==> config.mk <==
export PLATFORM = asap7
export DESIGN_NAME = rev_reg_slice
export DESIGN_NICKNAME = d
export VERILOG_FILES = /design/src/rtl/rev_reg_slice_pkg.sv /design/src/rtl/rev_reg_slice.sv
export SDC_FILE = /design/constraint.sdc
export NUM_CORES = 1
export LEC_CHECK = 0
export BUFFER_PORTS_ARGS = -buffer_cell BUFx2_ASAP7_75t_R
export CORE_UTILIZATION = 31
export CORNER = TC
export CTS_CLUSTER_SIZE = 40
export DETAILED_ROUTE_END_ITERATION = 10
export PLACE_DENSITY = 0.54
export SKIP_LAST_GASP = 1
export SLEW_MARGIN = 20
export SYNTH_ARGS = -nofsm -noshare
export SYNTH_HDL_FRONTEND = slang
export SYNTH_SLANG_ARGS = --single-unit
==> constraint.sdc <==
# times in ps, capacitances in fF
create_clock -name clk -period 200 [get_ports clk]
set_input_delay 40 -clock clk [delete_from_list [all_inputs] [get_ports clk]]
set_output_delay 40 -clock clk [all_outputs]
set_load 1 [all_outputs]
==> src/rtl/rev_reg_slice_pkg.sv <==
// Shared types and constants for the rev_reg_slice two-entry register slice.
package rev_reg_slice_pkg;

    // Slice fill state. Encoding 2'd3 is illegal and recovers to EMPTY.
    typedef enum logic [1:0] {
        EMPTY = 2'd0,
        ONE   = 2'd1,
        FULL  = 2'd2
    } slice_state_e;

    // Occupancy values reported on the occupancy port.
    localparam logic [1:0] OCC_EMPTY = 2'd0;
    localparam logic [1:0] OCC_ONE   = 2'd1;
    localparam logic [1:0] OCC_FULL  = 2'd2;

    // Map a state to the number of beats it holds; illegal encodings report empty.
    function automatic logic [1:0] state_occupancy(input slice_state_e state);
        logic [1:0] occ;
        occ = OCC_EMPTY;
        case (state)
            EMPTY:   occ = OCC_EMPTY;
            ONE:     occ = OCC_ONE;
            FULL:    occ = OCC_FULL;
            default: occ = OCC_EMPTY;
        endcase
        return occ;
    endfunction

    // True when the state presents a beat to the consumer.
    function automatic logic state_has_beat(input slice_state_e state);
        return (state == ONE) || (state == FULL);
    endfunction

endpackage

==> src/rtl/rev_reg_slice.sv <==
// Two-entry valid/ready register slice. Every output comes straight from a
// flop (or a decode of the state flop), so no input-to-output combinational
// path exists in either direction. The main register drives out_data; the
// skid register catches the single beat in flight when the consumer stalls.
module rev_reg_slice
    import rev_reg_slice_pkg::*;
#(
    parameter int WIDTH = 8
) (
    input  logic             clk,
    input  logic             rst,
    input  logic [WIDTH-1:0] in_data,
    input  logic             in_valid,
    output logic             in_ready,
    output logic [WIDTH-1:0] out_data,
    output logic             out_valid,
    input  logic             out_ready,
    output logic [1:0]       occupancy
);

    slice_state_e     state_q;
    slice_state_e     state_d;
    logic [WIDTH-1:0] main_q;
    logic [WIDTH-1:0] skid_q;
    logic             in_ready_q;
    logic             in_ready_d;

    logic             in_xfer;
    logic             out_xfer;
    logic             load_main_from_in;
    logic             load_main_from_skid;
    logic             load_skid;

    // Handshake decode from registered outputs only.
    assign out_valid = state_has_beat(state_q);
    assign in_xfer   = in_valid & in_ready_q;
    assign out_xfer  = out_valid & out_ready;

    // Next-state and data-steering decode for the three-state fill FSM.
    always_comb begin
        // NOTE: every signal written here gets a default first so that no path leaves it unassigned and infers a latch.
        state_d             = state_q;
        load_main_from_in   = 1'b0;
        load_main_from_skid = 1'b0;
        load_skid           = 1'b0;

        case (state_q)
            EMPTY: begin
                if (in_xfer) begin
                    load_main_from_in = 1'b1;
                    state_d           = ONE;
                end
            end
            ONE: begin
                case ({in_xfer, out_xfer})
                    2'b11: begin
                        // Beat leaves and the next one replaces it directly.
                        load_main_from_in = 1'b1;
                        state_d           = ONE;
                    end
                    2'b01: begin
                        state_d = EMPTY;
                    end
                    2'b10: begin
                        // Consumer stalled with a beat in flight: park it in skid.
                        load_skid = 1'b1;
                        state_d   = FULL;
                    end
                    default: begin
                        state_d = ONE;
                    end
                endcase
            end
            FULL: begin
                // in_ready is low here, so only the output side can move.
                if (out_xfer) begin
                    load_main_from_skid = 1'b1;
                    state_d             = ONE;
                end
            end
            default: begin
                // Illegal encoding: recover to a clean empty slice.
                state_d = EMPTY;
            end
        endcase

        // Accept unless the slice will be full after this edge.
        in_ready_d = (state_d != FULL);
    end

    // State register and registered ready; reset discards any held beats.
    always_ff @(posedge clk) begin
        // NOTE: sequential state uses non-blocking assignments so all flops update together at the edge.
        if (rst) begin
            state_q    <= EMPTY;
            in_ready_q <= 1'b0;
        end else begin
            state_q    <= state_d;
            in_ready_q <= in_ready_d;
        end
    end

    // Main (output) data register: loads from the producer or from skid.
    always_ff @(posedge clk) begin
        // NOTE: the data registers are reset because the interface promises out_data=0 after reset, not just a cleared valid.
        if (rst) begin
            main_q <= '0;
        end else if (load_main_from_in) begin
            main_q <= in_data;
        end else if (load_main_from_skid) begin
            main_q <= skid_q;
        end
    end

    // Skid register: captures the beat accepted while the consumer stalls.
    always_ff @(posedge clk) begin
        if (rst) begin
            skid_q <= '0;
        end else if (load_skid) begin
            skid_q <= in_data;
        end
    end

    assign in_ready  = in_ready_q;
    assign out_data  = main_q;
    assign occupancy = state_occupancy(state_q);

endmodule

==> flow_summary.ini, run 1 <==
[route]
wl_m2_um = 105
drcViolationCount = 0
ant_nets = 0
wl_um = 263
drt_pass1_iterations = 2
route.m3.wl_um = 122
post_drt_wl_per_cell_um = 1.422
drtIter0Drc = 49
num_vias = 991
viasPerCell = 5.357
wl_m4_um = 21

[sta]
worstMarginPinSlew_ps = 60.41
finalWorstSetupSlack_ps = -47.40
setup_violations = 21
whs_ps = 6.000
clock_skew_ps = 3.299
timing.slew.headroom_pct = 81.12
finalHoldViolCount = 0
rsz0062_at_grt = true
min_period_ps = 247.4
fmax_ghz = 4.042
fin_crit_sh_pct = 123.7
slew_violations = 0

[power]
peakVddDrop_uv = 3793
switching_share_pct = 24.88
combPwrFrac_pct = 17.9
p_total_uw = 214.3
internal-power_uw = 161.0
power_switching_uw = 53.31
powerDensity_nw_per_um2 = 12000
p_leak_uw = 0.01817
clockPowerShare_pct = 25.2
seqPwrFrac_pct = 56.9

[yosys]
synth_cells = 100
ys.flop_type = DFFHQNx1
syn-num-nets = 112
synth_common_cells = NAND2x1, DFFHQNx1, INVx1
yosysWarnings = 1
async_flop_share_pct = 0
synth.most_common_cell = NAND2x1
yosys.area.top_type_share_pct = 43.28
ys_seq_area_share_pct = 43.28
ys_seq_elements = 19
netlist_area_um2 = 12.80
synth_top_area_cell = DFFHQNx1
avgSynthCellArea_um2 = 0.1280
synth_cell_types = 18
synthTopCellsByArea = DFFHQNx1, NAND2x1, OA211x2

[grt]
grt_pass1_vias = 1014
overflow = 0
grt_max_degree = 17
grt_pass1_wl_um = 421
gr-usage-all-layers_pct = 4.831

[clock_network]
cts_buffers = 3
htreeDepth = 1
cts.sinks = 19
clkLatencyLatePin_ps = 45
cts-root-buf = BUFx2
hold_buffers = 0
clkTransAtPathRegs_ps = 32
cts_tree = built
clk_path_buf_depth = 2

[finish]
final_cells = 185
final_cell_area_um2 = 17.86
fin_nets = 152
multi_input_area_um2 = 6.342
nFillCells = 211
seq_area_um2 = 5.540
antennaDiodeCount = 0
syn2layout_area_growth_pct = 39.52
drive_gt1_share_pct = 50.36

[floorplanning]
core_um2 = 39.57
die_height_um = 8.426
die_area_um2 = 71.00
ios = 24
die_w_um = 8.426
row_count = 23
start_util_pct = 32.35

[setup_path]
cp_slowest_cell = DFFHQNx1
cp_top_family = flip-flops
critPathMaxStageDelay_ps = 72
start_kind = flip-flop
worstPathCellList = INVx4 > BUFx6f > NAND2x2 > INVx2 > OR2x2 > BUFx3
reg2reg_depth = 6
regToRegEndpoint = out_data[1]
r2r_slack_ps = -26
crit_type = flip-flop to primary output
crit_arrival_ps = 207
r2r_start = state_q[1]
worst_ep_required_time_ps = 160
cp.buffers_inverters = 4
cp_max_fo = 4
endpoint_kind = primary output

[place]
dpl_cell_area_um2 = 16.33
gp_congestion = 0.4830
port_buffers = 23
dp_slack_ps = -9.813
placedCellCount = 175
dp_hpwl_um = 180.3

[min_path]
hold_end = state_q[1]
min_from = rst
min_path_cells = 2
holdCritPathClass = input port to flip-flop

[outcome]
failed_checks = setup timing
outcome = finished with violations

[job]
drv_cap = 0
[cell type report]
| class | instances | share of cell area, % |
|---|---|---|
| flip-flops and latches | 19 | 31.02 |
| multi-input cells | 61 | 35.51 |
| inverters | 15 | 4.000 |
| repair buffers | 40 | 20.33 |
| well taps | 46 | 7.510 |
| clock buffers | 4 | 1.633 |
[power by group through the flow]
| stage | combinational [uW] | sequential, uW | clock, uW |
|---|---|---|---|
| detailed placement | 32.9 | 127 | 0 |
| finish | 38.4 | 122 | 54.0 |
| global route | 40.1 | 122 | 58.9 |
| global placement | 32.5 | 127 | 0 |
| CTS | 36.7 | 122 | 55.8 |
| floorplan | 18.4 | 127 | 0 |
[worst max-delay path by stage]
stage	start	cells past startpoint	slack (ps)	end
finish	state_q[1]	6	-47	out_valid
global route	state_q[1]	6	-55	out_valid
CTS	state_q[1]	6	-48	out_valid
detailed placement	state_q[1]	5	-10	skid_q[1]
global placement	state_q[1]	5	-8	skid_q[6]
floorplan	state_q[1]	6	-31	skid_q[5]
[layer usage]
metal  track usage (%)  vias up  part of all wire [%]
M1                   -      414                     -
M2               9.989      505                    40
M3               9.634       55                    46
M4               1.741       17                   8.0
M5               2.331        0                   5.7
M6                   0        0                     0
M7                   0        -                     0
[logic make-up (layout without fill, tap and decap cells)]
family / after synthesis / in the layout / synth area share [%]
DFF: 19 / 19 / 43.28
and+or+nand+nor: 39 / 39 / 26.99
AOI/OAI and AO/OA: 22 / 22 / 19.36
buffers and inverters: 20 / 59 / 10.36
[stage by stage]
step | TNS [ps] | utilization [%]
5_1_grt | -571.0 | 45.14
3_5_place_dp | -129.9 | 41.27
4_1_cts | -370.2 | 43.92
6_report | -460.4 | 45.14
2_1_floorplan | -161.3 | -
3_3_place_gp | -116.3 | 41.27
[layout by cell type, fill, tap and decap left out]
cell / Yosys / routed
BUFx4f: 0 / 1
OR2x2: 1 / 1
INVx1: 14 / 13
NAND2x1: 25 / 19
BUFx3: 0 / 11
INVx2: 0 / 1
OA21x2: 4 / 4
AO32x1: 8 / 8
OR4x1: 1 / 1
BUFx6f: 1 / 7
NOR2x1: 2 / 2
NAND2x2: 0 / 6
AND3x1: 4 / 4
AND2x2: 4 / 3
OA211x2: 9 / 9
OR5x1: 1 / 1
AND2x4: 0 / 1
BUFx2: 3 / 25
AO21x1: 1 / 1
INVx4: 1 / 1
DFFHQNx1: 19 / 19
OR3x1: 1 / 1
[repair_timing]
item / in CTS / in global routing
cloned: 0 / 1
resized for setup: 11 / 7
setup buffers: 4 / 2
setup endpoints to repair: 20 / 21
pin swaps: 4 / 8
[flip-flops by register name, indices dropped and copies added, names as in the netlist]
signal	cells
out_data	8
skid_q	8
state_q	2
in_ready	1
(Power assumes the default switching activity.)
==> run 2: changes to the inputs <==
--- a/config.mk
+++ b/config.mk
@@ -11,6 +11,7 @@
 export CTS_CLUSTER_SIZE = 40
 export DETAILED_ROUTE_END_ITERATION = 10
 export PLACE_DENSITY = 0.54
+export SETUP_SLACK_MARGIN = 20.0
 export SKIP_LAST_GASP = 1
 export SLEW_MARGIN = 20
 export SYNTH_ARGS = -nofsm -noshare
==> run 2 against run 1 <==
Net effect:
- the run still ends with setup timing unresolved
- first-iteration DRC count fell by 67%
- critical path depth fell by 2
- combinational power rose by 16%
- register-to-register slack improved by 12 ps
- core utilization rose by 1.8 points
- design area rose by 4.0%
- fmax fell by 1.5%
- wire length fell by 1.1%
- critical path type unchanged
- critical endpoint unchanged
==> flow_summary.ini, run 2 (synthesis gave the netlist of run 1 again) <==
[finish]
antennaDiodeCount = 0
nFillCells = 218
final_common_cell = BUFx3
fin_nets = 160
final_cell_area_um2 = 18.57
syn2layout_area_growth_pct = 45.11
final_cells = 193
final_cell_mix = BUFx3, NAND2x1, DFFHQNx1
drive_gt1_share_pct = 51.02

[sta]
finalWorstSetupSlack_ps = -51.17
fmax_ghz = 3.981
timing.slew.headroom_pct = 83.89
fin_crit_sh_pct = 125.6
clock_skew_ps = 4.039
worstMarginPinSlew_ps = 51.54
rsz0062_at_grt = true
finalHoldViolCount = 0
slew_violations = 0
setup_violations = 16
min_period_ps = 251.2

[power]
peakVddDrop_uv = 3077
powerDensity_nw_per_um2 = 11830
p_total_uw = 219.8
p_leak_uw = 0.01957

[route]
viasPerCell = 5.358
post_drt_wl_per_cell_um = 1.347
num_vias = 1034
wl_um = 260
drtIter0Drc = 16
drcViolationCount = 0
drt_pass1_iterations = 2
ant_nets = 0

[min_path]
hold_end = state_q[1]
min_from = rst
holdCritPathClass = input port to flip-flop
min_path_cells = 2

[setup_path]
cp.buffers_inverters = 2
r2r_slack_ps = -14
reg2reg_depth = 5
cp_max_fo = 4
cp_slowest_cell = DFFHQNx1
start_kind = flip-flop
worstPathCellList = BUFx3 > AND2x4 > OR2x2 > BUFx3
crit_arrival_ps = 211
worst_ep_required_time_ps = 160
endpoint_kind = primary output
cp_top_family = flip-flops
critPathMaxStageDelay_ps = 74
regToRegEndpoint = skid_q[3]
crit_type = flip-flop to primary output
r2r_start = state_q[1]
crit_top_cell = BUFx3

[grt]
overflow = 0
grt_max_degree = 17
grt_pass1_wl_um = 405
gr-usage-all-layers_pct = 4.691
grt_pass1_vias = 1000

[floorplanning]
die_height_um = 8.426
die_w_um = 8.426
start_util_pct = 32.35
ios = 24
core_um2 = 39.57
die_area_um2 = 71.00
row_count = 23

[clock_network]
cts_tree = built
cts_buffers = 3
htreeDepth = 1
clk_path_buf_depth = 2
cts-root-buf = BUFx2
cts.sinks = 19
clkTransAtPathRegs_ps = 32
clkLatencyLatePin_ps = 46

[outcome]
failed_checks = setup timing
outcome = finished with violations

[place]
port_buffers = 23
placedCellCount = 175
dpl_cell_area_um2 = 16.33
gp_congestion = 0.4893
dp_hpwl_um = 180.9
dp_slack_ps = -13.78

[job]
drv_cap = 0
run 2: cell count changes in the layout (fill, tap and decap cells not counted):
cell	delta
AND2x2	-1
AND2x4	+1
AND3x1	-1
AND3x4	+1
BUFx2	-7
BUFx3	+16
BUFx4f	-1
NAND2x1	+5
NAND2x2	-5
NOR2x1	-1
NOR2x2	+1
run 2: power by group:
part           total (uW)  internal [uW]  switching [uW]
sequential            121            118            3.09
clock                54.1           20.4            33.6
combinational        44.7           27.2            17.5
run 2: stage by stage:
step                utilization [%]  hold WS (ps)  TNS, ps
global route                  46.94         4.233   -354.1
finish                        46.94         6.817   -223.4
global placement              41.27         58.94   -140.9
CTS                           44.80         6.438   -227.2
floorplan                         -         37.30   -161.3
detailed placement            41.27         59.94   -188.3
run 2: worst register-to-register path, stage delays in order (launching register included):
cell	delay, ps
DFFHQNx1	75
INVx4	12
OR5x1	49
BUFx6f	27
NAND2x1	12
OA211x2	27
run 2: final cells by class:
class	count	area, um2	share of cell area, %
multi-input cells	61	6.284	33.83
well taps	46	1.341	7.221
clock buffers	4	0.2916	1.570
repair buffers	48	4.403	23.70
flip-flops and latches	19	5.540	29.83
inverters	15	0.7144	3.846
run 2: metal layers:
metal,track usage [%],up-vias,routed length (um)
M6,0,0,0
M4,2.461,18,20
M2,10.12,535,104
M3,8.708,51,123
M5,1.827,0,12
M7,0,-,0
M1,-,430,-
run 2: how the worst max path moves through the flow:
stage	from	to	slack, ps	cells past startpoint
3_5_place_dp	state_q[1]	skid_q[6]	-14	5
6_report	state_q[1]	out_valid	-51	4
4_1_cts	state_q[1]	out_valid	-53	6
5_1_grt	state_q[1]	out_valid	-61	6
3_3_place_gp	state_q[1]	skid_q[6]	-11	5
2_1_floorplan	state_q[1]	skid_q[5]	-31	6
run 2: what timing repair did:
action | CTS | global route
setup buffers | 6 | 7
setup endpoints to repair | 24 | 31
resized for setup | 14 | 8
cloned | 0 | 1
pin swaps | 7 | 16
hold buffers | 0 | 0
==> run 3: changes to the inputs <==
--- a/config.mk
+++ b/config.mk
@@ -5,12 +5,13 @@
 export SDC_FILE = /design/constraint.sdc
 export NUM_CORES = 1
 export LEC_CHECK = 0
+export ABC_AREA = 1
 export BUFFER_PORTS_ARGS = -buffer_cell BUFx2_ASAP7_75t_R
 export CORE_UTILIZATION = 31
 export CORNER = TC
 export CTS_CLUSTER_SIZE = 40
 export DETAILED_ROUTE_END_ITERATION = 10
-export PLACE_DENSITY = 0.54
+export PLACE_DENSITY = 0.53
 export SETUP_SLACK_MARGIN = 20.0
 export SKIP_LAST_GASP = 1
 export SLEW_MARGIN = 20
==> run 3 against run 2 <==
Net effect:
- the run still ends with setup timing unresolved
- clock power up 38%
- non-clock buffer count rose by 5
- highest routed layer unchanged
- via count increased by 15%
- power grew 13%
- setup slack improved by 16 ps
- clock skew shrank 0.80 ps
- global-route usage up 0.10 points
==> flow_summary.ini, run 3 <==
[job]
drv_cap = 0

[finish]
syn2layout_area_growth_pct = 42.35
multi_input_area_um2 = 9.885
drive_gt1_share_pct = 40.21
antennaDiodeCount = 0
fin_nets = 202
nFillCells = 294
final_cell_mix = BUFx3, INVx1, AOI21x1, BUFx2, DFFHQNx1
final_common_cell = BUFx3
seq_area_um2 = 5.555
final_cells = 243

[power]
p_leak_uw = 0.02344
powerDensity_nw_per_um2 = 10350
clockPowerShare_pct = 30.1
switching_share_pct = 28.75
seqPwrFrac_pct = 47.3
combPwrFrac_pct = 22.6
peakVddDrop_uv = 3055
power_switching_uw = 71.44
internal-power_uw = 177.0
p_total_uw = 248.4

[route]
drt_pass1_iterations = 2
drtIter0Drc = 11
viasPerCell = 4.893
drcViolationCount = 0
num_vias = 1189
ant_nets = 0
post_drt_wl_per_cell_um = 1.337
wl_um = 325

[yosys]
synth_cell_types = 18
synth.most_common_cell = INVx1
ys.flop_type = DFFHQNx1
synth_top_area_cell = DFFHQNx1
synthAdderAreaFrac_pct = 0
synth_cells = 134
ys_seq_elements = 19
synth_xor_area_share_pct = 0
netlist_area_um2 = 16.87
synth-compound-area-share_pct = 18.67
synthTopCellsByArea = DFFHQNx1, AOI21x1, NOR2x1
syn-num-nets = 146
avgSynthCellArea_um2 = 0.1259
ys_seq_area_share_pct = 32.84
yosysWarnings = 1
async_flop_share_pct = 0
synthSimpleGateAreaFrac_pct = 37.60
yosys.area.top_type_share_pct = 32.84
synth_common_cells = INVx1, DFFHQNx1, AOI21x1
synth_comb_area_leader = simple AND/OR/NAND/NOR gates

[sta]
setup_violations = 22
min_period_ps = 235.3
finalWorstSetupSlack_ps = -35.31
fmax_ghz = 4.250
worstMarginPinSlew_ps = 64.66
slew_violations = 0
whs_ps = 11.48
fin_crit_sh_pct = 117.7
finalHoldViolCount = 0
rsz0062_at_grt = true
timing.slew.headroom_pct = 79.79
clock_skew_ps = 3.236

[setup_path]
r2r_slack_ps = -30
endpoint_kind = primary output
cp_max_fo = 3
r2r_start = state_q[0]
crit_arrival_ps = 195
worst_ep_required_time_ps = 160
reg2reg_depth = 7
start_kind = flip-flop
crit_type = flip-flop to primary output
regToRegEndpoint = out_data[0]

[floorplanning]
die_height_um = 9.376
die_w_um = 9.376
die_area_um2 = 87.91
row_count = 27
ios = 24
core_um2 = 53.54
start_util_pct = 31.51

[place]
dp_hpwl_um = 226.4
placedCellCount = 213
gp_congestion = 0.4928
port_buffers = 23

[clock_network]
hold_buffers = 0
cts.sinks = 19
cts_tree = built
clkTransAtPathRegs_ps = 37
cts_buffers = 3
clk_path_buf_depth = 2
cts-root-buf = BUFx2
clkLatencyLatePin_ps = 47
htreeDepth = 1

[grt]
grt_pass1_vias = 1156
overflow = 0
grt_max_degree = 15
grt_pass1_wl_um = 529
gr-usage-all-layers_pct = 4.792

[min_path]
hold_end = skid_q[0]
holdCritPathClass = input port to flip-flop
min_path_cells = 3
min_from = in_data[0]

[outcome]
failed_checks = setup timing
outcome = finished with violations
## run 3: routing by layer
| metal | part of all wire (%) | up-vias | GRT usage, % | routed length (um) |
|---|---|---|---|---|
| M7 | 0 | - | 0 | 0 |
| M6 | 0 | 0 | 0 | 0 |
| M5 | 5.5 | 0 | 2.354 | 18 |
| M4 | 3.4 | 15 | 0.9381 | 11 |
| M3 | 51 | 31 | 9.769 | 167 |
| M2 | 39 | 622 | 10.19 | 127 |
| M1 | - | 521 | - | - |
## run 3: power groups by stage
stage	combinational, uW	sequential [uW]	clock, uW
floorplan	30.4	123	0
global placement	43.9	123	0
detailed placement	44.3	123	0
CTS	51.9	118	75.3
global route	59.1	118	77.1
finish	56.2	118	74.7
## run 3: kinds of logic (layout without fill, tap and decap cells)
family	after synthesis	in the layout
and+or+nand+nor	53	54
buffers and inverters	35	89
DFF	19	19
AOI/OAI and AO/OA	27	27
## run 3: cell type report
cell class                      instances  area share [%]
Timing Repair inverter                  1          0.3036
Timing Repair Buffer                   53           20.83
Sequential cell                        19           23.13
Clock buffer                            4           1.761
Multi-Input combinational cell         81           41.17
Tap cell                               54           6.557
Inverter                               31           6.254
## run 3: per-stage QoR
step / setup TNS [ps] / worst slack [ps] / utilization [%] / cell area [um2]
6_report: -452.9 / -35.31 / 44.85 / 24.01
5_1_grt: -597.3 / -41.58 / 44.85 / 24.01
4_1_cts: -325.1 / -37.01 / 43.00 / 23.02
3_5_place_dp: -3.381 / -1.774 / 38.15 / 20.43
3_3_place_gp: 0 / 0.6811 / 38.15 / 20.43
2_1_floorplan: -80.05 / -17.99 / - / 16.94
## run 3: timing repair
item,4_1_cts,5_1_grt
setup endpoints to repair,28,31
pin swaps,4,19
gates cloned,1,1
gates resized for setup,18,8
setup buffers,15,9
## run 3: how the worst max path moves through the flow
stage / startpoint / endpoint / slack [ps] / cells after the start
6_report: state_q[1] / out_valid / -35 / 5
3_3_place_gp: state_q[0] / out_valid / 0.7 / 4
3_5_place_dp: state_q[0] / out_valid / -2 / 4
5_1_grt: state_q[1] / out_valid / -42 / 5
4_1_cts: state_q[0] / out_valid / -37 / 4
2_1_floorplan: state_q[1] / in_ready / -18 / 6
## run 3: critical path: stages (launching register included)
cell and delay, ps:
DFFHQNx1 67, INVx3 17, NAND2x2 15, INVx2 10, OR2x2 22, BUFx3 17
